This run uses the ASAP7 PDK with modified .lib files. The gates' delay, capacitance and power values were changed, so the results differ from those of the original ASAP7. The other PDK files (.lef, .gds, wire RC) are unchanged.

[config.mk]
export PLATFORM = asap7
export DESIGN_NAME = psc_trigger_rx
export DESIGN_NICKNAME = d
export VERILOG_FILES = /design/src/rtl/psc_trigger_rx.sv
export SDC_FILE = /design/constraint.sdc
export NUM_CORES = 1
export LEC_CHECK = 0
export ABC_AREA = 1
export BC_NLDM_LIB_FILES = /design/modified/asap7sc7p5t_AO_RVT_FF_nldm_211120.lib /design/modified/asap7sc7p5t_INVBUF_RVT_FF_nldm_220122.lib /design/modified/asap7sc7p5t_OA_RVT_FF_nldm_211120.lib /design/modified/asap7sc7p5t_SIMPLE_RVT_FF_nldm_211120.lib /design/modified/asap7sc7p5t_SEQ_RVT_FF_nldm_220123.lib
export BUFFER_PORTS_ARGS = -buffer_cell BUFx2_ASAP7_75t_R
export CAP_MARGIN = 20
export CORE_AREA = 1 1 14.8 9.5
export CORNER = BC
export DETAILED_ROUTE_END_ITERATION = 7
export DIE_AREA = 0 0 15.8 10.5
export HOLD_SLACK_MARGIN = 8.0
export PLACE_DENSITY_LB_ADDON = 0.25
export SYNTH_ARGS = -nofsm -noshare
export SYNTH_HDL_FRONTEND = slang
export SYNTH_SLANG_ARGS = --single-unit
[constraint.sdc]
# times in ps, capacitances in fF
create_clock -name clk -period 170 [get_ports clk]
set_input_delay 8.5 -clock clk [delete_from_list [all_inputs] [get_ports clk]]
set_output_delay 8.5 -clock clk [all_outputs]
set_load 1 [all_outputs]
[src/rtl/psc_trigger_rx.sv]
// PSC trigger receiver: delineates fixed-length frames from the deserialized byte stream,
// verifies the XOR checksum, and reports trigger pulses plus link-health status.
module psc_trigger_rx #(
    parameter int          FRAME_BYTES  = 10,
    parameter logic [7:0]  IDLE_HDR     = 8'hA5,
    parameter logic [7:0]  TRIG_HDR     = 8'h5A,
    parameter int          BYTE_TIMEOUT = 64,
    parameter int          LOCK_COUNT   = 3
) (
    input  logic        clk,
    input  logic        reset,
    input  logic [7:0]  rx_data,
    input  logic        rx_valid,
    output logic        trigger_out,
    output logic        frame_ok,
    output logic        frame_err,
    output logic        locked,
    output logic [15:0] trig_count,
    output logic [15:0] err_count
);

    localparam int IDX_W  = $clog2(FRAME_BYTES);
    localparam int GAP_W  = $clog2(BYTE_TIMEOUT + 1);
    localparam int LOCK_W = $clog2(LOCK_COUNT + 1);

    localparam logic [IDX_W-1:0]  LAST_IDX = IDX_W'(FRAME_BYTES - 1);
    localparam logic [GAP_W-1:0]  GAP_LAST = GAP_W'(BYTE_TIMEOUT - 1);
    localparam logic [LOCK_W-1:0] LOCK_MAX = LOCK_W'(LOCK_COUNT);

    typedef enum logic {
        HUNT = 1'b0,
        RECV = 1'b1
    } state_t;

    state_t            state, state_nxt;
    logic [IDX_W-1:0]  byte_idx, byte_idx_nxt;
    logic [7:0]        csum, csum_nxt;
    logic              is_trig, is_trig_nxt;
    logic [GAP_W-1:0]  gap_cnt, gap_cnt_nxt;
    logic [LOCK_W-1:0] good_cnt, good_cnt_nxt;

    logic              trigger_nxt, frame_ok_nxt, frame_err_nxt, locked_nxt;
    logic [15:0]       trig_count_nxt, err_count_nxt;

    always_ff @(posedge clk or posedge reset) begin
        if (reset) begin
            state       <= HUNT;
            byte_idx    <= '0;
            csum        <= '0;
            is_trig     <= 1'b0;
            gap_cnt     <= '0;
            good_cnt    <= '0;
            trigger_out <= 1'b0;
            frame_ok    <= 1'b0;
            frame_err   <= 1'b0;
            locked      <= 1'b0;
            trig_count  <= '0;
            err_count   <= '0;
        end else begin
            state       <= state_nxt;
            byte_idx    <= byte_idx_nxt;
            csum        <= csum_nxt;
            is_trig     <= is_trig_nxt;
            gap_cnt     <= gap_cnt_nxt;
            good_cnt    <= good_cnt_nxt;
            trigger_out <= trigger_nxt;
            frame_ok    <= frame_ok_nxt;
            frame_err   <= frame_err_nxt;
            locked      <= locked_nxt;
            trig_count  <= trig_count_nxt;
            err_count   <= err_count_nxt;
        end
    end

    // Pulses are decided here and registered, so they appear one cycle after the deciding edge.
    always_comb begin
        state_nxt     = state;
        byte_idx_nxt  = byte_idx;
        csum_nxt      = csum;
        is_trig_nxt   = is_trig;
        gap_cnt_nxt   = gap_cnt;
        trigger_nxt   = 1'b0;
        frame_ok_nxt  = 1'b0;
        frame_err_nxt = 1'b0;

        case (state)
            HUNT: begin
                gap_cnt_nxt = '0;
                if (rx_valid && (rx_data == IDLE_HDR || rx_data == TRIG_HDR)) begin
                    state_nxt    = RECV;
                    byte_idx_nxt = IDX_W'(1);
                    csum_nxt     = rx_data;
                    is_trig_nxt  = (rx_data == TRIG_HDR);
                end
            end
            RECV: begin
                if (rx_valid) begin
                    gap_cnt_nxt = '0;
                    if (byte_idx == LAST_IDX) begin
                        state_nxt    = HUNT;
                        byte_idx_nxt = '0;
                        if (rx_data == csum) begin
                            frame_ok_nxt = 1'b1;
                            trigger_nxt  = is_trig;
                        end else begin
                            frame_err_nxt = 1'b1;
                        end
                    end else begin
                        csum_nxt     = csum ^ rx_data;
                        byte_idx_nxt = byte_idx + IDX_W'(1);
                    end
                end else if (gap_cnt == GAP_LAST) begin
                    // This idle cycle is the one that brings the gap to BYTE_TIMEOUT.
                    state_nxt     = HUNT;
                    byte_idx_nxt  = '0;
                    gap_cnt_nxt   = '0;
                    frame_err_nxt = 1'b1;
                end else begin
                    gap_cnt_nxt = gap_cnt + GAP_W'(1);
                end
            end
            default: begin
                state_nxt = HUNT;
            end
        endcase
    end

    // Lock tracking and statistics follow the pulses so they update in the same cycle.
    always_comb begin
        good_cnt_nxt   = good_cnt;
        trig_count_nxt = trig_count;
        err_count_nxt  = err_count;

        if (frame_err_nxt) begin
            good_cnt_nxt = '0;
        end else if (frame_ok_nxt && good_cnt != LOCK_MAX) begin
            good_cnt_nxt = good_cnt + LOCK_W'(1);
        end
        locked_nxt = (good_cnt_nxt == LOCK_MAX);

        if (trigger_nxt) begin
            trig_count_nxt = trig_count + 16'd1;
        end
        if (frame_err_nxt && err_count != 16'hFFFF) begin
            err_count_nxt = err_count + 16'd1;
        end
    end

endmodule

[asap7_excerpts/config.mk]
# Excerpt of asap7/config.mk
# The design's config.mk overrides what is set with ?=.
export DONT_USE_CELLS          = *x1p*_ASAP7* *xp*_ASAP7*
export DONT_USE_CELLS          += SDF* ICG*
export PLACE_DENSITY ?= 0.60
export MIN_ROUTING_LAYER       ?= M2
export MIN_CLK_ROUTING_LAYER   ?= M4
export MAX_ROUTING_LAYER       ?= M7
[asap7_excerpts/tech.lef]
# Excerpt of asap7/lef/asap7_tech_1x_201209.lef
LAYER M2
  TYPE ROUTING ;
  DIRECTION HORIZONTAL ;
  WIDTH 0.018 ;
  PITCH 0.045 0.036 ;
END M2
LAYER M3
  TYPE ROUTING ;
  DIRECTION VERTICAL ;
  PITCH 0.036 ;
  WIDTH 0.018 ;
END M3
LAYER M4
  TYPE ROUTING ;
  DIRECTION HORIZONTAL ;
  PITCH 0.048 ;
  WIDTH 0.024 ;
END M4
LAYER M5
  TYPE ROUTING ;
  DIRECTION VERTICAL ;
  PITCH 0.048 ;
  WIDTH 0.024 ;
END M5
LAYER M6
  TYPE ROUTING ;
  DIRECTION HORIZONTAL ;
  PITCH 0.064 ;
  WIDTH 0.032 ;
END M6
LAYER M7
  TYPE ROUTING ;
  DIRECTION VERTICAL ;
  PITCH 0.064 ;
  WIDTH 0.032 ;
  TYPE ROUTING ;
  DIRECTION VERTICAL ;
END M7
# Excerpt of asap7/lef/asap7sc7p5t_28_R_1x_220121a.lef
SITE asap7sc7p5t
  CLASS CORE ;
  SIZE 0.054 BY 0.270 ;
END asap7sc7p5t
[asap7_excerpts/setRC.tcl]
# Excerpt of asap7/setRC.tcl
# Resistance in kohm and capacitance in fF, per um of wire. Final timing uses extracted values instead.
set_layer_rc -layer M2 -resistance 4.62311E-02 -capacitance 1.84542E-01
set_layer_rc -layer M3 -resistance 3.63251E-02 -capacitance 1.53955E-01
set_layer_rc -layer M4 -resistance 2.03083E-02 -capacitance 1.89434E-01
set_layer_rc -layer M5 -resistance 1.93005E-02 -capacitance 1.71593E-01
set_layer_rc -layer M6 -resistance 1.18619E-02 -capacitance 1.76146E-01
set_layer_rc -layer M7 -resistance 1.25311E-02 -capacitance 1.47030E-01
set_wire_rc -signal -resistance 3.23151E-02 -capacitance 1.73323E-01
set_wire_rc -clock -resistance 5.13971E-02 -capacitance 1.44549E-01
[asap7_excerpts/modified/cells.lib]
/* Modified .lib (not the original ASAP7 values) */
/* An excerpt, not the whole library; the values are the modified ones that the flow read. Cells:
   for some kinds of gate, the type with the most total area after synthesis of run 1. It also
   covers part of the worst setup path after synthesis of run 1. Some of that path's arcs have their
   delay table, with only the index points near the path's slews and loads. Further tables are
   examples, with their first few index points only. All files have the units and conditions of the
   first. Other cells, attributes and tables are omitted. */
/* /design/modified/asap7sc7p5t_AO_RVT_FF_nldm_211120.lib (modified) */
library (asap7sc7p5t_AO_RVT_FF_nldm_211120) {
  delay_model : table_lookup;
  capacitive_load_unit (1,ff);
  leakage_power_unit : "1pW";
  time_unit : "1ps";
  voltage_unit : "1V";
  nom_voltage : 0.77;
  lu_table_template (delay_template_7x7_x1) {
    variable_1 : input_net_transition;
    variable_2 : total_output_net_capacitance;
  }
  cell (AO21x1_ASAP7_75t_R) {
    area : 0.08748;
    leakage_power () {
      value : 94.3174;
    }
    pin (Y) {
      direction : output;
      function : "(A1 * A2) + (B)";
      timing () {
        related_pin : "A1";
        timing_sense : positive_unate;
        timing_type : combinational;
        cell_rise (delay_template_7x7_x1) {
          index_1 ("5, 10, 20");
          index_2 ("0.72, 1.44, 2.88");
          values ( \
            "12.5516, 14.8671, 19.0145", \
            "13.4453, 15.7646, 19.9065", \
            "14.925, 17.2868, 21.4727" \
          );
        }
      }
    }
    pin (A1) {
      direction : input;
      capacitance : 0.731609;
    }
    pin (A2) {
      direction : input;
      capacitance : 0.748324;
    }
    pin (B) {
      direction : input;
      capacitance : 0.748666;
    }
  }
}
/* /design/modified/asap7sc7p5t_INVBUF_RVT_FF_nldm_220122.lib (modified) */
library (asap7sc7p5t_INVBUF_RVT_FF_nldm_211120) {
  lu_table_template (delay_template_7x7_x1) {
    variable_1 : input_net_transition;
    variable_2 : total_output_net_capacitance;
  }
  cell (BUFx2_ASAP7_75t_R) {
    area : 0.0729;
    leakage_power () {
      value : 89.588;
    }
    pin (Y) {
      direction : output;
      function : "A";
    }
    pin (A) {
      direction : input;
      capacitance : 0.54819;
    }
  }
  cell (BUFx4f_ASAP7_75t_R) {
    area : 0.11664;
    pin (Y) {
      direction : output;
      function : "A";
      timing () {
        related_pin : "A";
        timing_sense : positive_unate;
        timing_type : combinational;
        cell_rise (delay_template_7x7_x1) {
          index_1 ("10, 20, 40");
          index_2 ("5.76, 11.52, 23.04, 46.08");
          values ( \
            "16.171, 20.2855, 28.1012, 43.4944", \
            "18.815, 22.9114, 30.6994, 46.1162", \
            "22.4149, 26.6022, 34.4183, 49.7349" \
          );
        }
      }
    }
    pin (A) {
      direction : input;
      capacitance : 1.03545;
    }
  }
  cell (INVx1_ASAP7_75t_R) {
    area : 0.04374;
    leakage_power () {
      value : 32.6162;
    }
    pin (Y) {
      direction : output;
      function : "!A";
      timing () {
        related_pin : "A";
        timing_sense : negative_unate;
        timing_type : combinational;
        cell_rise (delay_template_7x7_x1) {
          index_1 ("10, 20");
          index_2 ("0.72, 1.44");
          values ( \
            "6.61307, 8.77241", \
            "8.68634, 11.5546" \
          );
        }
      }
    }
    pin (A) {
      direction : input;
      capacitance : 0.574321;
    }
  }
}
/* /design/modified/asap7sc7p5t_OA_RVT_FF_nldm_211120.lib (modified) */
library (asap7sc7p5t_OA_RVT_FF_nldm_211120) {
  lu_table_template (delay_template_7x7_x1) {
    variable_1 : input_net_transition;
    variable_2 : total_output_net_capacitance;
  }
  cell (OAI21x1_ASAP7_75t_R) {
    area : 0.11664;
    leakage_power () {
      value : 85.1644;
    }
    pin (Y) {
      direction : output;
      function : "(!A1 * !A2) + (!B)";
      timing () {
        related_pin : "A1";
        timing_sense : negative_unate;
        timing_type : combinational;
        cell_rise (delay_template_7x7_x1) {
          index_1 ("5, 10");
          index_2 ("0.72, 1.44");
          values ( \
            "6.93793, 8.68144", \
            "8.30786, 10.024" \
          );
        }
      }
    }
    pin (A1) {
      direction : input;
      capacitance : 1.58619;
    }
    pin (A2) {
      direction : input;
      capacitance : 1.38102;
    }
    pin (B) {
      direction : input;
      capacitance : 1.76498;
    }
  }
}
/* /design/modified/asap7sc7p5t_SIMPLE_RVT_FF_nldm_211120.lib (modified) */
library (asap7sc7p5t_SIMPLE_RVT_FF_nldm_250407) {
  lu_table_template (delay_template_7x7) {
    variable_1 : input_net_transition;
    variable_2 : total_output_net_capacitance;
  }
  power_lut_template (power_template_7x7) {
    variable_1 : input_transition_time;
    variable_2 : total_output_net_capacitance;
  }
  cell (AND4x1_ASAP7_75t_R) {
    area : 0.10206;
    cell_leakage_power : 84.5801;
    leakage_power () {
      value : 84.5801;
    }
    pin (Y) {
      direction : output;
      function : "(A * B * C * D)";
      timing () {
        related_pin : "A";
        timing_sense : positive_unate;
        timing_type : combinational;
        cell_rise (delay_template_7x7) {
          index_1 ("5, 10");
          index_2 ("0.72, 1.44, 2.88");
          values ( \
            "18.844, 21.7004, 26.4954", \
            "19.99, 22.8451, 27.6281" \
          );
        }
      }
    }
    pin (A) {
      direction : input;
      capacitance : 0.782532;
    }
    pin (B) {
      direction : input;
      capacitance : 0.730492;
    }
    pin (C) {
      direction : input;
      capacitance : 0.728412;
    }
    pin (D) {
      direction : input;
      capacitance : 0.749767;
    }
  }
  cell (NAND2x1_ASAP7_75t_R) {
    area : 0.08748;
    cell_leakage_power : 72.2926;
    leakage_power () {
      value : 72.2926;
    }
    pin (Y) {
      direction : output;
      function : "(!A) + (!B)";
      internal_power () {
        related_pin : "B";
        rise_power (power_template_7x7) {
          index_1 ("5, 10");
          index_2 ("0.72, 1.44, 2.88");
          values ( \
            "0.253812, 0.277499, 0.299171", \
            "0.231492, 0.252042, 0.275945" \
          );
        }
      }
    }
    pin (A) {
      direction : input;
      capacitance : 1.24083;
    }
    pin (B) {
      direction : input;
      capacitance : 1.24263;
    }
  }
  cell (NAND3x1_ASAP7_75t_R) {
    area : 0.16038;
    pin (Y) {
      direction : output;
      function : "(!A) + (!B) + (!C)";
      timing () {
        related_pin : "A";
        timing_sense : negative_unate;
        timing_type : combinational;
        cell_fall (delay_template_7x7) {
          index_1 ("10, 20, 40");
          index_2 ("2.88, 5.76, 11.52");
          values ( \
            "8.28053, 12.5252, 20.9224", \
            "10.2119, 14.6767, 23.1045", \
            "12.676, 18.3951, 27.4675" \
          );
        }
      }
    }
    pin (A) {
      direction : input;
      capacitance : 1.63378;
    }
    pin (B) {
      direction : input;
      capacitance : 1.58925;
    }
    pin (C) {
      direction : input;
      capacitance : 1.53342;
    }
  }
  cell (NOR2x1_ASAP7_75t_R) {
    area : 0.08748;
    cell_leakage_power : 46.7904;
    leakage_power () {
      value : 46.7904;
    }
    pin (Y) {
      direction : output;
      function : "(!A * !B)";
    }
    pin (A) {
      direction : input;
      capacitance : 1.12212;
    }
    pin (B) {
      direction : input;
      capacitance : 1.13732;
    }
  }
  cell (NOR2x2_ASAP7_75t_R) {
    area : 0.1458;
    pin (Y) {
      direction : output;
      function : "(!A * !B)";
      timing () {
        related_pin : "A";
        timing_sense : negative_unate;
        timing_type : combinational;
        cell_rise (delay_template_7x7) {
          index_1 ("10, 20, 40, 80");
          index_2 ("2.88, 5.76, 11.52");
          values ( \
            "11.4306, 15.7488, 24.2659", \
            "13.6459, 18.4382, 27.0357", \
            "16.6441, 22.3798, 32.165", \
            "20.5716, 27.8463, 39.7787" \
          );
        }
      }
    }
    pin (A) {
      direction : input;
      capacitance : 2.17156;
    }
    pin (B) {
      direction : input;
      capacitance : 2.29338;
    }
  }
  cell (OR4x1_ASAP7_75t_R) {
    area : 0.10206;
    cell_leakage_power : 62.8269;
    leakage_power () {
      value : 62.8269;
    }
    pin (Y) {
      direction : output;
      function : "(A) + (B) + (C) + (D)";
      timing () {
        related_pin : "A";
        timing_sense : positive_unate;
        timing_type : combinational;
        cell_fall (delay_template_7x7) {
          index_1 ("10, 20");
          index_2 ("1.44, 2.88");
          values ( \
            "20.5023, 24.2613", \
            "22.6549, 26.41" \
          );
        }
      }
    }
    pin (A) {
      direction : input;
      capacitance : 0.702915;
    }
    pin (B) {
      direction : input;
      capacitance : 0.6566;
    }
    pin (C) {
      direction : input;
      capacitance : 0.655197;
    }
    pin (D) {
      direction : input;
      capacitance : 0.674574;
    }
  }
  cell (TIEHIx1_ASAP7_75t_R) {
    area : 0.04374;
    cell_leakage_power : 0.665931;
    leakage_power () {
      value : 0.665931;
    }
    pin (H) {
      direction : output;
      function : "1";
    }
  }
  cell (XOR2x2_ASAP7_75t_R) {
    area : 0.16038;
    cell_leakage_power : 141.948;
    leakage_power () {
      value : 141.948;
    }
    pin (Y) {
      direction : output;
      function : "(A * !B) + (!A * B)";
      timing () {
        related_pin : "A";
        timing_sense : non_unate;
        timing_type : combinational;
        cell_rise (delay_template_7x7) {
          index_1 ("5, 10");
          index_2 ("1.44, 2.88");
          values ( \
            "27.6957, 30.7953", \
            "29.4549, 32.5595" \
          );
        }
      }
      internal_power () {
        related_pin : "B";
        rise_power (power_template_7x7) {
          index_1 ("5, 10");
          index_2 ("1.44, 2.88");
          values ( \
            "1.53586, 1.5519", \
            "1.52132, 1.5406" \
          );
        }
      }
    }
    pin (A) {
      direction : input;
      capacitance : 0.846452;
    }
    pin (B) {
      direction : input;
      capacitance : 0.919479;
    }
  }
}
/* /design/modified/asap7sc7p5t_SEQ_RVT_FF_nldm_220123.lib (modified) */
library (asap7sc7p5t_SEQ_RVT_FF_nldm_220123) {
  lu_table_template (delay_template_7x7) {
    variable_1 : input_net_transition;
    variable_2 : total_output_net_capacitance;
  }
  power_lut_template (passive_power_template_7x1) {
    variable_1 : input_transition_time;
  }
  cell (DFFASRHQNx1_ASAP7_75t_R) {
    area : 0.37908;
    leakage_power () {
      value : 223.085;
    }
    pin (QN) {
      direction : output;
      function : "IQN";
      timing () {
        related_pin : "CLK";
        timing_sense : non_unate;
        timing_type : rising_edge;
        cell_fall (delay_template_7x7) {
          index_1 ("5, 10");
          index_2 ("2.88, 5.76, 11.52");
          values ( \
            "33.1972, 40.0368, 51.0672", \
            "34.2891, 41.1267, 52.1567" \
          );
        }
      }
    }
    pin (CLK) {
      direction : input;
      capacitance : 0.488057;
      internal_power () {
        when : "(!D * !RESETN * !SETN * !QN)";
        rise_power (passive_power_template_7x1) {
          index_1 ("5, 10, 20");
          values ( \
            "0.424815, 0.418668, 0.412714" \
          );
        }
      }
    }
    pin (D) {
      direction : input;
      capacitance : 0.604726;
    }
    pin (RESETN) {
      direction : input;
      capacitance : 0.778822;
    }
    pin (SETN) {
      direction : input;
      capacitance : 1.12953;
    }
    ff (IQN,IQNN) {
      clear : "!SETN";
      clocked_on : "CLK";
      next_state : "!D";
      preset : "!RESETN";
    }
  }
}
The following results are with the modified .lib, not the original.
* Cells and area after synthesis of run 1, for the excerpt's cell types
Instances and area:
- DFFASRHQNx1 | count 59, total area 22.366 um^2
- NAND2x1 | count 125, total area 10.935 um^2
- XOR2x2 | count 25, total area 4.010 um^2
- INVx1 | count 81, total area 3.543 um^2
- OAI21x1 | count 30, total area 3.499 um^2
- OR4x1 | count 22, total area 2.245 um^2
- NAND3x1 | count 12, total area 1.925 um^2
- NOR2x1 | count 21, total area 1.837 um^2
- AO21x1 | count 12, total area 1.050 um^2
- NOR2x2 | count 5, total area 0.729 um^2
- BUFx2 | count 6, total area 0.437 um^2
- BUFx4f | count 2, total area 0.233 um^2
- AND4x1 | count 2, total area 0.204 um^2
- TIEHIx1 | count 1, total area 0.044 um^2
- other types (15) | count 54, total area 7.028 um^2
- total | count 457, total area 60.084 um^2

* Worst setup path after synthesis of run 1, arc by arc
Ideal clock, no wire load.
Launch: path type reg2reg, clock arrival at the launching flip-flop 0.0 ps
Arcs:
- DFFASRHQNx1 | arc CLK -> QN, transitions rise -> fall, input transition 0.0 ps, load 5.93 fF, arc delay 39.3 ps, arrival at the output 39.3 ps
- NOR2x2 | arc A -> Y, transitions fall -> rise, input transition 29.3 ps, load 3.65 fF, arc delay 16.4 ps, arrival at the output 55.7 ps
- NAND3x1 | arc A -> Y, transitions rise -> fall, input transition 20.2 ps, load 3.96 fF, arc delay 11.9 ps, arrival at the output 67.6 ps
- OR4x1 | arc A -> Y, transitions fall -> fall, input transition 18.0 ps, load 2.80 fF, arc delay 25.8 ps, arrival at the output 93.4 ps
- INVx1 | arc A -> Y, transitions fall -> rise, input transition 16.3 ps, load 1.24 fF, arc delay 9.8 ps, arrival at the output 103.2 ps
- NAND2x1 | arc B -> Y, transitions rise -> fall, input transition 11.9 ps, load 2.34 fF, arc delay 7.7 ps, arrival at the output 110.9 ps
- NAND2x2 | arc A -> Y, transitions fall -> rise, input transition 10.6 ps, load 11.73 fF, arc delay 17.4 ps, arrival at the output 128.3 ps
- BUFx4f | arc A -> Y, transitions rise -> rise, input transition 29.9 ps, load 12.55 fF, arc delay 25.4 ps, arrival at the output 153.8 ps
- NAND2x1 | arc B -> Y, transitions rise -> fall, input transition 22.2 ps, load 2.34 fF, arc delay 9.4 ps, arrival at the output 163.2 ps
- NAND2x2 | arc A -> Y, transitions fall -> rise, input transition 12.4 ps, load 0.60 fF, arc delay 6.5 ps, arrival at the output 169.7 ps
End of the path: arrival time 169.7 ps, data required time 159.6 ps, setup slack -10.1 ps

The following results are with the modified .lib, not the original.
==> run_results.csv, run 1 <==
group,metric,value,unit
finish,fin_area,73.7,sq um
die,die_h,10.5,um
worst_setup_path,worst_ep_arrival_time,202,ps
sta,finalCriticalPeriod,167,ps
route,wl_per_cell,1.53,um
worst_setup_path,worstReg2RegEnd,"trig_count[4]",
finish,seqCellArea,22.4,sq um
die,die_w,15.8,um
power_and_ir_drop,pwr-share-seq,39.1,%
route,drc,0,
power_and_ir_drop,totalPowerFinal,1.54,mW
route,wl,1.05,mm
worst_setup_path,worstPathMaxFanout,8,
clock_network,root_buffer,"BUFx4",
yosys,synth.distinct_cells,29,
yosys,synth_warnings,1,
route,postRouteAntennaNets,0,
power_and_ir_drop,power.density,20900,nW/um^2
sta,max-slew-margin-rel,70.9,%
power_and_ir_drop,p_leak,45.2,nW
die,ioPinCount,47,
power_and_ir_drop,pwr-share-clk,23.8,%
die,initial_core_util,52.1,%
worst_setup_path,crit_type,"flop to flop",
yosys,ys_seq_elements,59,
power_and_ir_drop,ir_worst_vdd,5.75,mV
yosys,synth_area_leaders,"DFFASRHQNx1 37%, NAND2x1 18%, XOR2x2 6.7%, INVx1 5.9%, OAI21x1 5.8%",
sta,worst_pin_slew,93.2,ps
placed_design,gp_congestion,0.571,
die,rows,31,
hold_path,holdPathStages,5,
finish,fin_util,64.0,%
power_and_ir_drop,p_switching,0.546,mW
clock_network,clock_latency,45,ps
yosys,synthesis.area,60.1,sq um
route,wl_m2,427,um
route,wl_m4,105,um
sta,finalCritPeriodShare,98.4,%
yosys,yosysSeqAreaShare,37.2,%
sta,max_freq,5980,MHz
sta,setup_violations,0,
global_route,grt-ovfl-total,0,
route,top_layer,"M5",
global_route,first_global_vias,3965,
route,dr.pass1.iters,3,
die,die-area,166,sq um
yosys,syn_inst,457,
hold_path,hold_path_class,"input port to flop",
sta,rsz0062_at_grt,"yes",
sta,slew_violations,0,
power_and_ir_drop,switching_share,35.3,%
worst_setup_path,rr_worst_depth,9,
sta,hold_viol,0,
placed_design,dp_hpwl,792,um
placed_design,portBuffers,46,
sta,whs,10.2,ps
worst_setup_path,endpoint_kind,"flop",
global_route,grt_pass1_wl,1.77,mm
clock_network,cts_num_sinks,59,
route,m3_length,485,um
worst_setup_path,worstSetupEndpoint,"trig_count[4]",
clock_network,cts_made_buffers,9,
yosys,async_reset_ff_share,100,%
yosys,yosys-top-cells-count,"125 x NAND2x1, 81 x INVx1, 59 x DFFASRHQNx1, 30 x OAI21x1, 25 x XOR2x2",
clock_network,clk_path_buf_depth,2,
finish,multi_input_area,32.4,sq um
route,routed_via_density,6.03,
finish,nets,634,
yosys,syn_area_per_cell,0.131,sq um
sta,fin_skew,2.98,ps
worst_setup_path,r2r_slack,3,ps
worst_setup_path,startpoint,"csum[7]",
finish,fin_cells,689,
route,routed-via-count,4155,
die,core,115,sq um
placed_design,dpl.cell_count,643,
flow_run,cap_viol_max_count,0,
power_and_ir_drop,pwr-share-comb,37.0,%
finish,fillers,658,
yosys,synth_top_cell_by_area,"DFFASRHQNx1",
finish,antenna_cells,0,
finish,layout-drive-gt1-share,32.1,%
yosys,synth_flop_cell,"DFFASRHQNx1",
clock_network,cts_max_level,3,
yosys,post-synth-top-count-cell,"NAND2x1",
power_and_ir_drop,power.internal,0.998,mW
route,drt_first_iter_violations,93,
worst_setup_path,cp-start-kind,"flop",
clock_network,clk_pin_slew_worst_paths,15,ps
run_status,status,"completed",
global_route,grt.total_usage,8.24,%
worst_setup_path,worstPathRequired,204,ps
yosys,synth.top_cell.area_share,37.2,%
clock_network,cts_tree,"done",
placed_design,placed_area,69.6,sq um
worst_setup_path,r2r_start,"csum[7]",
finish,area_growth,22.7,%
global_route,grt_start_max_net_pins,60,
power by group through the flow:
| stage | clock (mW) | sequential [mW] | combinational [mW] |
|---|---|---|---|
| after floorplan | 0 | 0.617 | 0.419 |
| after global placement | 0 | 0.611 | 0.507 |
| after detailed placement | 0 | 0.612 | 0.519 |
| after CTS | 0.377 | 0.600 | 0.529 |
| after global routing | 0.392 | 0.607 | 0.599 |
| final | 0.368 | 0.604 | 0.572 |
metrics by stage:
stage	setup slack [ps]	TNS, ps
global placement	6.14	0
global route	-3.99	-56.8
floorplan	-6.65	-67.5
CTS	1.09	0
finish	2.79	0
detailed placement	2.47	0
what timing repair did:
action / 4_1_cts / 5_1_grt
hold buffers: 20 / 0
setup buffers: 0 / 11
gates resized for setup: 2 / 8
endpoints found under the hold margin: 72 / 0
endpoints found under the setup margin: 3 / 32
pin swaps: 0 / 6
cell usage in the layout, fill, tap and decap left out:
| cell type | netlist | layout |
|---|---|---|
| OR2x2 | 3 | 3 |
| XNOR2x2 | 1 | 1 |
| XOR2x2 | 25 | 25 |
| NAND2x1 | 125 | 124 |
| AO21x1 | 12 | 12 |
| INVx4 | 0 | 1 |
| INVx3 | 1 | 2 |
| NAND3x2 | 2 | 2 |
| INVx8 | 0 | 1 |
| DFFASRHQNx1 | 59 | 59 |
| BUFx3 | 0 | 36 |
| BUFx2 | 6 | 68 |
| BUFx6f | 3 | 6 |
| INVx2 | 5 | 12 |
| AND2x2 | 2 | 2 |
| TIEHIx1 | 1 | 59 |
| NOR2x1 | 21 | 20 |
| AND3x1 | 2 | 2 |
| OR3x1 | 5 | 5 |
| NAND2x2 | 23 | 24 |
| OR4x1 | 22 | 22 |
| NAND3x1 | 12 | 12 |
| INVx1 | 81 | 74 |
| XOR2x1 | 1 | 1 |
| OAI21x1 | 30 | 30 |
| BUFx4 | 0 | 9 |
| AOI211x1 | 1 | 1 |
| AND4x1 | 2 | 2 |
| BUFx4f | 2 | 3 |
| AOI21x1 | 3 | 3 |
| NOR2x2 | 5 | 6 |
final cells by class:
| type | instances | area share (%) |
|---|---|---|
| clock inverters | 2 | 0.218 |
| well taps | 62 | 2.45 |
| repair buffers | 109 | 12.1 |
| flip-flops and latches | 59 | 30.3 |
| multi-input cells | 297 | 43.9 |
| tie cells | 59 | 3.50 |
| inverters | 88 | 5.64 |
| clock buffers | 13 | 1.76 |
flip-flops by register name (all words and copies together) (netlist names):
signal       count
state            1
locked           1
is_trig          1
gap_cnt          7
byte_idx         4
csum             8
err_count       16
frame_ok         1
trigger_out      1
good_cnt         2
trig_count      16
frame_err        1
worst max-delay path: stages (launching register included):
cell,delay [ps]
DFFASRHQNx1,33
XOR2x1,26
NAND2x1,10
NOR2x1,18
NAND3x2,15
INVx3,9
NAND2x2,9
BUFx6f,19
NAND2x1,8
OAI21x1,5
worst min path at each step:
stage                     slack (ps)     startpoint             to
after floorplan                   25     rx_data[6]        csum[6]
after global routing               9     rx_data[5]        csum[5]
after CTS                          8     rx_data[5]        csum[5]
after global placement            28  err_count[15]  err_count[15]
final                             10     rx_data[5]        csum[5]
after detailed placement          28  err_count[15]  err_count[15]
logic make-up after synthesis:
logic type,after synthesis,share of synthesized area (%)
AOI/OAI and AO/OA,46,8.44
buffers and inverters,100,8.98
and+or+nand+nor,224,38.0
DFF,59,37.2
other,1,0.0728
xor gates and xnor gates,27,7.23
metal layers:
metal	GRT usage [%]	up-vias
M4	3.21	34
M1	-	1658
M6	0	0
M3	14.9	195
M7	0	-
M2	20.3	2268
M5	2.22	0
Power figures use the tool's default switching activity.
==> inputs of run 2 (changes only) <==
Settings changed: PLACE_DENSITY_LB_ADDON 0.25 to 0.2.
The following results are with the modified .lib, not the original.
==> run 2 against run 1 <==
Against the previous run:
- worst hold slack gained 4.9 ps
- global-route usage grew 0.051 points
- routed wire length grew 1.6%
- sequential share of layout area shrank 0.41 points
- sequential power grew 0.7%
- worst setup slack lost 2.1 ps
- clock skew grew 0.40 ps
- register-to-register slack lost 2 ps
- flip-flop and latch count is the same
- non-clock buffer count grew 9
- count of clock-buffer cells in the layout is the same
==> run_results.csv, run 2 (synthesized netlist as in run 1, its figures left out) <==
group,metric,value,unit
sta,max_freq,5910,MHz
power_and_ir_drop,switching_share,35.5,%
sta,fin_setup_tns,0,ps
clock_network,cts_max_level,3,
clock_network,cts_made_buffers,9,
placed_design,dp_hpwl,796,um
finish,area_growth,24.4,%
worst_setup_path,cpPeakStageDelay,36,ps
placed_design,pre_cts_ws,1.24,ps
finish,reg_top3,"err_count (16), trig_count (16), csum (8)",
worst_setup_path,rr_worst_depth,12,
power_and_ir_drop,pwr-share-seq,37.4,%
die,die_w,15.8,um
clock_network,clk_pin_slew_worst_paths,16,ps
power_and_ir_drop,p_leak,45.8,nW
placed_design,gp_congestion,0.562,
route,drt_first_iter_violations,59,
route,drc,0,
finish,antenna_cells,0,
sta,fin_skew,3.38,ps
power_and_ir_drop,ir_worst_vdd,6.78,mV
sta,rsz0062_at_grt,"yes",
sta,finalCriticalPeriod,169,ps
clock_network,root_buffer,"BUFx4",
worst_setup_path,path_common_cell,"NAND2x1",
route,routed-via-count,4201,
sta,hold_viol,0,
global_route,grt-ovfl-total,0,
flow_run,cap_viol_max_count,0,
power_and_ir_drop,p_switching,0.577,mW
clock_network,cts_num_sinks,59,
global_route,first_global_vias,3920,
global_route,grt.total_usage,8.29,%
worst_setup_path,worstPathMaxFanout,8,
clock_network,clock_latency,46,ps
power_and_ir_drop,pwr-share-comb,38.1,%
power_and_ir_drop,pwr-share-clk,24.5,%
sta,slew_violations,0,
route,wl_per_cell,1.53,um
hold_path,holdPathStages,5,
worst_setup_path,slowest_stage,"DFFASRHQNx1",
worst_setup_path,endpoint_kind,"flop",
route,wl,1.07,mm
finish,fin_util,64.8,%
die,die_h,10.5,um
worst_setup_path,cp-start-kind,"flop",
finish,final_cell_mix,"125 x NAND2x1, 70 x INVx1, 67 x BUFx2",
run_status,status,"completed",
sta,finalCritPeriodShare,99.6,%
sta,worst_pin_slew,70.0,ps
global_route,grt_start_max_net_pins,60,
sta,worst_slack,0.725,ps
worst_setup_path,path_cells,"INVx2 -> NAND2x1 -> NAND2x1 -> NAND2x1 -> INVx2 -> NAND2x1 -> OAI21x1 -> NAND2x2 -> NAND2x2 -> BUFx6f -> NAND2x1 -> NAND2x2",
finish,nets,644,
sta,max-slew-margin-rel,78.1,%
worst_setup_path,crit_type,"flop to flop",
die,die-area,166,sq um
worst_setup_path,worstPathRequired,205,ps
worst_setup_path,worst_ep_arrival_time,205,ps
power_and_ir_drop,totalPowerFinal,1.62,mW
hold_path,hold_path_class,"input port to flop",
power_and_ir_drop,power.internal,1.05,mW
finish,layout-drive-gt1-share,33.9,%
die,initial_core_util,52.1,%
clock_network,clk_path_buf_depth,2,
global_route,grt_pass1_wl,1.77,mm
die,ioPinCount,47,
finish,final_common_cell,"NAND2x1",
placed_design,portBuffers,46,
route,dr.pass1.iters,2,
power_and_ir_drop,power.density,21700,nW/um^2
route,routed_via_density,6.00,
clock_network,cts_tree,"done",
die,core,115,sq um
die,rows,31,
route,postRouteAntennaNets,0,
sta,setup_violations,0,
## run 2: timing repair
item	4_1_cts	5_1_grt
pin swaps	0	13
cloned	0	1
setup buffers	0	15
hold buffers	20	0
setup endpoints to repair	2	27
endpoints found under the hold margin	73	0
resized for setup	1	12
## run 2: through the flow
step                area (sq um)  hold WS [ps]  instances
global placement            70.0          27.7        648
global route                74.7          13.1        700
finish                      74.7          15.1        700
floorplan                   62.8          24.8        515
detailed placement          70.0          28.1        648
CTS                         73.1          13.2        684
## run 2: routing by layer
metal / GRT usage [%] / routed length [um] / share of wire, % / vias up
M2: 20.0 / 434 / 41 / 2293
M3: 15.3 / 493 / 46 / 195
M7: 0 / 0 / 0 / -
M4: 3.24 / 109 / 10 / 34
M5: 2.27 / 31 / 2.9 / 0
M1: - / - / - / 1679
M6: 0 / 0 / 0 / 0
## run 2: area by class of cell
class / instances / area [sq um]
Inverter: 88 / 4.21
Tap cell: 62 / 1.81
Tie cell: 59 / 2.58
Clock inverter: 3 / 0.277
Timing Repair inverter: 1 / 0.0875
Clock buffer: 13 / 1.34
Multi-Input combinational cell: 297 / 32.4
Sequential cell: 59 / 22.4
Fill cell: 643 / 40.5
Timing Repair Buffer: 118 / 9.65
## run 2: power groups by stage
stage               clock network (mW)  logic, mW  registers, mW
floorplan                            0      0.419          0.617
global placement                     0      0.523          0.612
detailed placement                   0      0.530          0.614
CTS                              0.404      0.547          0.602
global route                     0.421      0.645          0.610
finish                           0.398      0.618          0.608
## run 2: worst max-delay path: cells and delay by family, from the launching register on
kind	cells	cell delay [ps]
AOI/OAI and AO/OA	1	12
DFF	1	36
and+or+nand+nor	8	69
buffers and inverters	3	36
## run 2: path summary, 6_finish.rpt
| check | start | endpoint | slack [ps] |
|---|---|---|---|
| worst max-delay path | csum[3] | err_count[7] | 0.7 |
| worst min-delay path | rx_valid | byte_idx[0] | 15 |
| worst max register to register | csum[3] | err_count[7] | 0.7 |
| worst min register to register | err_count[15] | err_count[15] | 28 |
| max in group asynchronous | reset | gap_cnt[6] | 134 |
| min in group asynchronous | reset | err_count[2] | 19 |
==> inputs of run 3 (changes only) <==
Settings changed: CORE_AREA 1 1 14.8 9.5 to 1 1 13.3 10.5, DIE_AREA 0 0 15.8 10.5 to 0 0 14.3 11.5.
The following results are with the modified .lib, not the original.
==> run 3 against run 2 <==
Against the previous run:
- worst hold slack got worse by 4.5 ps
- power decreased by 6.3%
- worst setup slack about the same
- die area decreased by 0.87%
- highest routed layer unchanged
- flip-flop and latch count unchanged
- clock skew decreased by 0.64 ps
- critical path type unchanged
==> run_results.csv, run 3 (synthesized netlist as in run 1, its figures left out) <==
group,metric,value,unit
route,dr.pass1.iters,4,
sta,slew_violations,0,
finish,multi_input_area,32.4,sq um
power_and_ir_drop,power.density,20700,nW/um^2
placed_design,gp_congestion,0.516,
clock_network,clock_latency,46,ps
worst_setup_path,worstPathRequired,205,ps
placed_design,placed_area,69.9,sq um
route,wl_per_cell,1.46,um
hold_path,holdPathStages,5,
finish,seqCellArea,22.4,sq um
sta,fin_skew,2.74,ps
power_and_ir_drop,pwr-share-seq,39.6,%
run_status,status,"completed",
power_and_ir_drop,pwr-share-comb,36.6,%
clock_network,cts_tree,"done",
global_route,grt.total_usage,7.81,%
finish,reg_top3,"err_count (16), trig_count (16), csum (8)",
power_and_ir_drop,switching_share,36.0,%
sta,hold_viol,0,
finish,fin_util,65.4,%
finish,final_cell_mix,"125 x NAND2x1, 72 x INVx1, 68 x BUFx2",
finish,area_growth,22.5,%
hold_path,holdPathEnd,"csum[5]",
sta,finalCriticalPeriod,169,ps
power_and_ir_drop,pwr-share-clk,23.8,%
route,drc,0,
finish,nets,630,
sta,worst_pin_slew,90.1,ps
sta,max_freq,5910,MHz
global_route,first_global_vias,3980,
power_and_ir_drop,totalPowerFinal,1.52,mW
route,postRouteAntennaNets,0,
placed_design,portBuffers,46,
die,die_h,11.5,um
global_route,grt-ovfl-total,0,
finish,final_common_cell,"NAND2x1",
route,drt_first_iter_violations,55,
die,initial_core_util,53.4,%
worst_setup_path,crit_type,"flop to flop",
worst_setup_path,cp-start-kind,"flop",
worst_setup_path,startpoint,"err_count[1]",
clock_network,cts_num_sinks,59,
power_and_ir_drop,p_leak,44.8,nW
sta,finalCritPeriodShare,99.6,%
sta,rsz0062_at_grt,"yes",
clock_network,clk_path_buf_depth,2,
hold_path,hold_path_class,"input port to flop",
finish,fillers,648,
clock_network,clk_pin_slew_worst_paths,15,ps
power_and_ir_drop,ir_worst_vdd,6.37,mV
sta,max-slew-margin-rel,71.8,%
worst_setup_path,r2r_start,"err_count[1]",
clock_network,cts_max_level,3,
worst_setup_path,worst_ep_arrival_time,205,ps
hold_path,hold_path_startpoint,"rx_data[5]",
route,wl,1.01,mm
worst_setup_path,endpoint_kind,"flop",
route,routed_via_density,5.91,
placed_design,dp_hpwl,736,um
die,die_w,14.3,um
flow_run,cap_viol_max_count,0,
power_and_ir_drop,power.internal,0.974,mW
clock_network,root_buffer,"BUFx4",
worst_setup_path,worstReg2RegEnd,"err_count[8]",
worst_setup_path,rr_worst_depth,9,
power_and_ir_drop,p_switching,0.547,mW
die,die-area,164,sq um
sta,setup_violations,0,
global_route,grt_pass1_wl,1.72,mm
finish,fin_area,73.6,sq um
route,routed-via-count,4084,
clock_network,cts_made_buffers,9,
worst_setup_path,r2r_slack,0.7,ps
die,rows,34,
worst_setup_path,worstPathMaxFanout,10,
finish,antenna_cells,0,
die,core,113,sq um
die,ioPinCount,47,
finish,layout-drive-gt1-share,31.9,%
global_route,grt_start_max_net_pins,60,
run 3: power by group through the flow:
| stage | clock, mW | combinational, mW | sequential (mW) |
|---|---|---|---|
| finish | 0.363 | 0.556 | 0.603 |
| global route | 0.383 | 0.585 | 0.607 |
| floorplan | 0 | 0.419 | 0.617 |
| detailed placement | 0 | 0.514 | 0.613 |
| global placement | 0 | 0.507 | 0.611 |
| CTS | 0.368 | 0.526 | 0.600 |
run 3: worst max path at each step:
stage / end / slack [ps]
5_1_grt: err_count[4] / -3
4_1_cts: trig_count[12] / 0.3
2_1_floorplan: err_count[0] / -7
3_5_place_dp: trig_count[15] / 3
6_report: err_count[8] / 0.7
3_3_place_gp: trig_count[14] / 5
run 3: layout make-up:
type	instances	area share, %
clock buffer	12	1.60
clock inverter	3	0.297
inverter	88	5.69
multi-input combinational	297	44.0
sequential	59	30.4
tap	68	2.69
tie	59	3.51
timing repair buffer	104	11.7
timing repair inverter	1	0.119
run 3: critical path, stage by stage, from the launching register on:
cell and delay (ps):
DFFASRHQNx1 38, NOR2x2 14, NAND3x1 13, OR4x1 23, INVx1 9, NAND2x1 8
NAND2x2 15, BUFx12f 19, NAND2x1 9, NAND2x2 7
run 3: through the flow:
| step | hold WS [ps] | setup slack (ps) | setup TNS (ps) | instances |
|---|---|---|---|---|
| final | 10.6 | 0.714 | 0 | 691 |
| after global routing | 9.21 | -3.36 | -31.4 | 691 |
| after CTS | 8.69 | 0.306 | 0 | 685 |
| after detailed placement | 28.0 | 2.62 | 0 | 650 |
| after global placement | 27.4 | 5.26 | 0 | 650 |
| after floorplan | 24.8 | -6.65 | -67.5 | 515 |
run 3: layer usage:
layer	up-vias	global-route usage, %	part of all wire [%]	routed length [um]
M3	162	15.5	49	488
M1	1650	-	-	-
M7	-	0	0	0
M6	0	0	0	0
M5	0	2.26	3.1	31
M2	2238	17.5	41	410
M4	34	3.08	7.6	76
run 3: what timing repair did:
action / in CTS / in global routing
resized for setup: 0 / 12
setup endpoints to repair: 0 / 32
hold buffers: 20 / 0
endpoints found under the hold margin: 72 / 0
setup buffers: 0 / 5
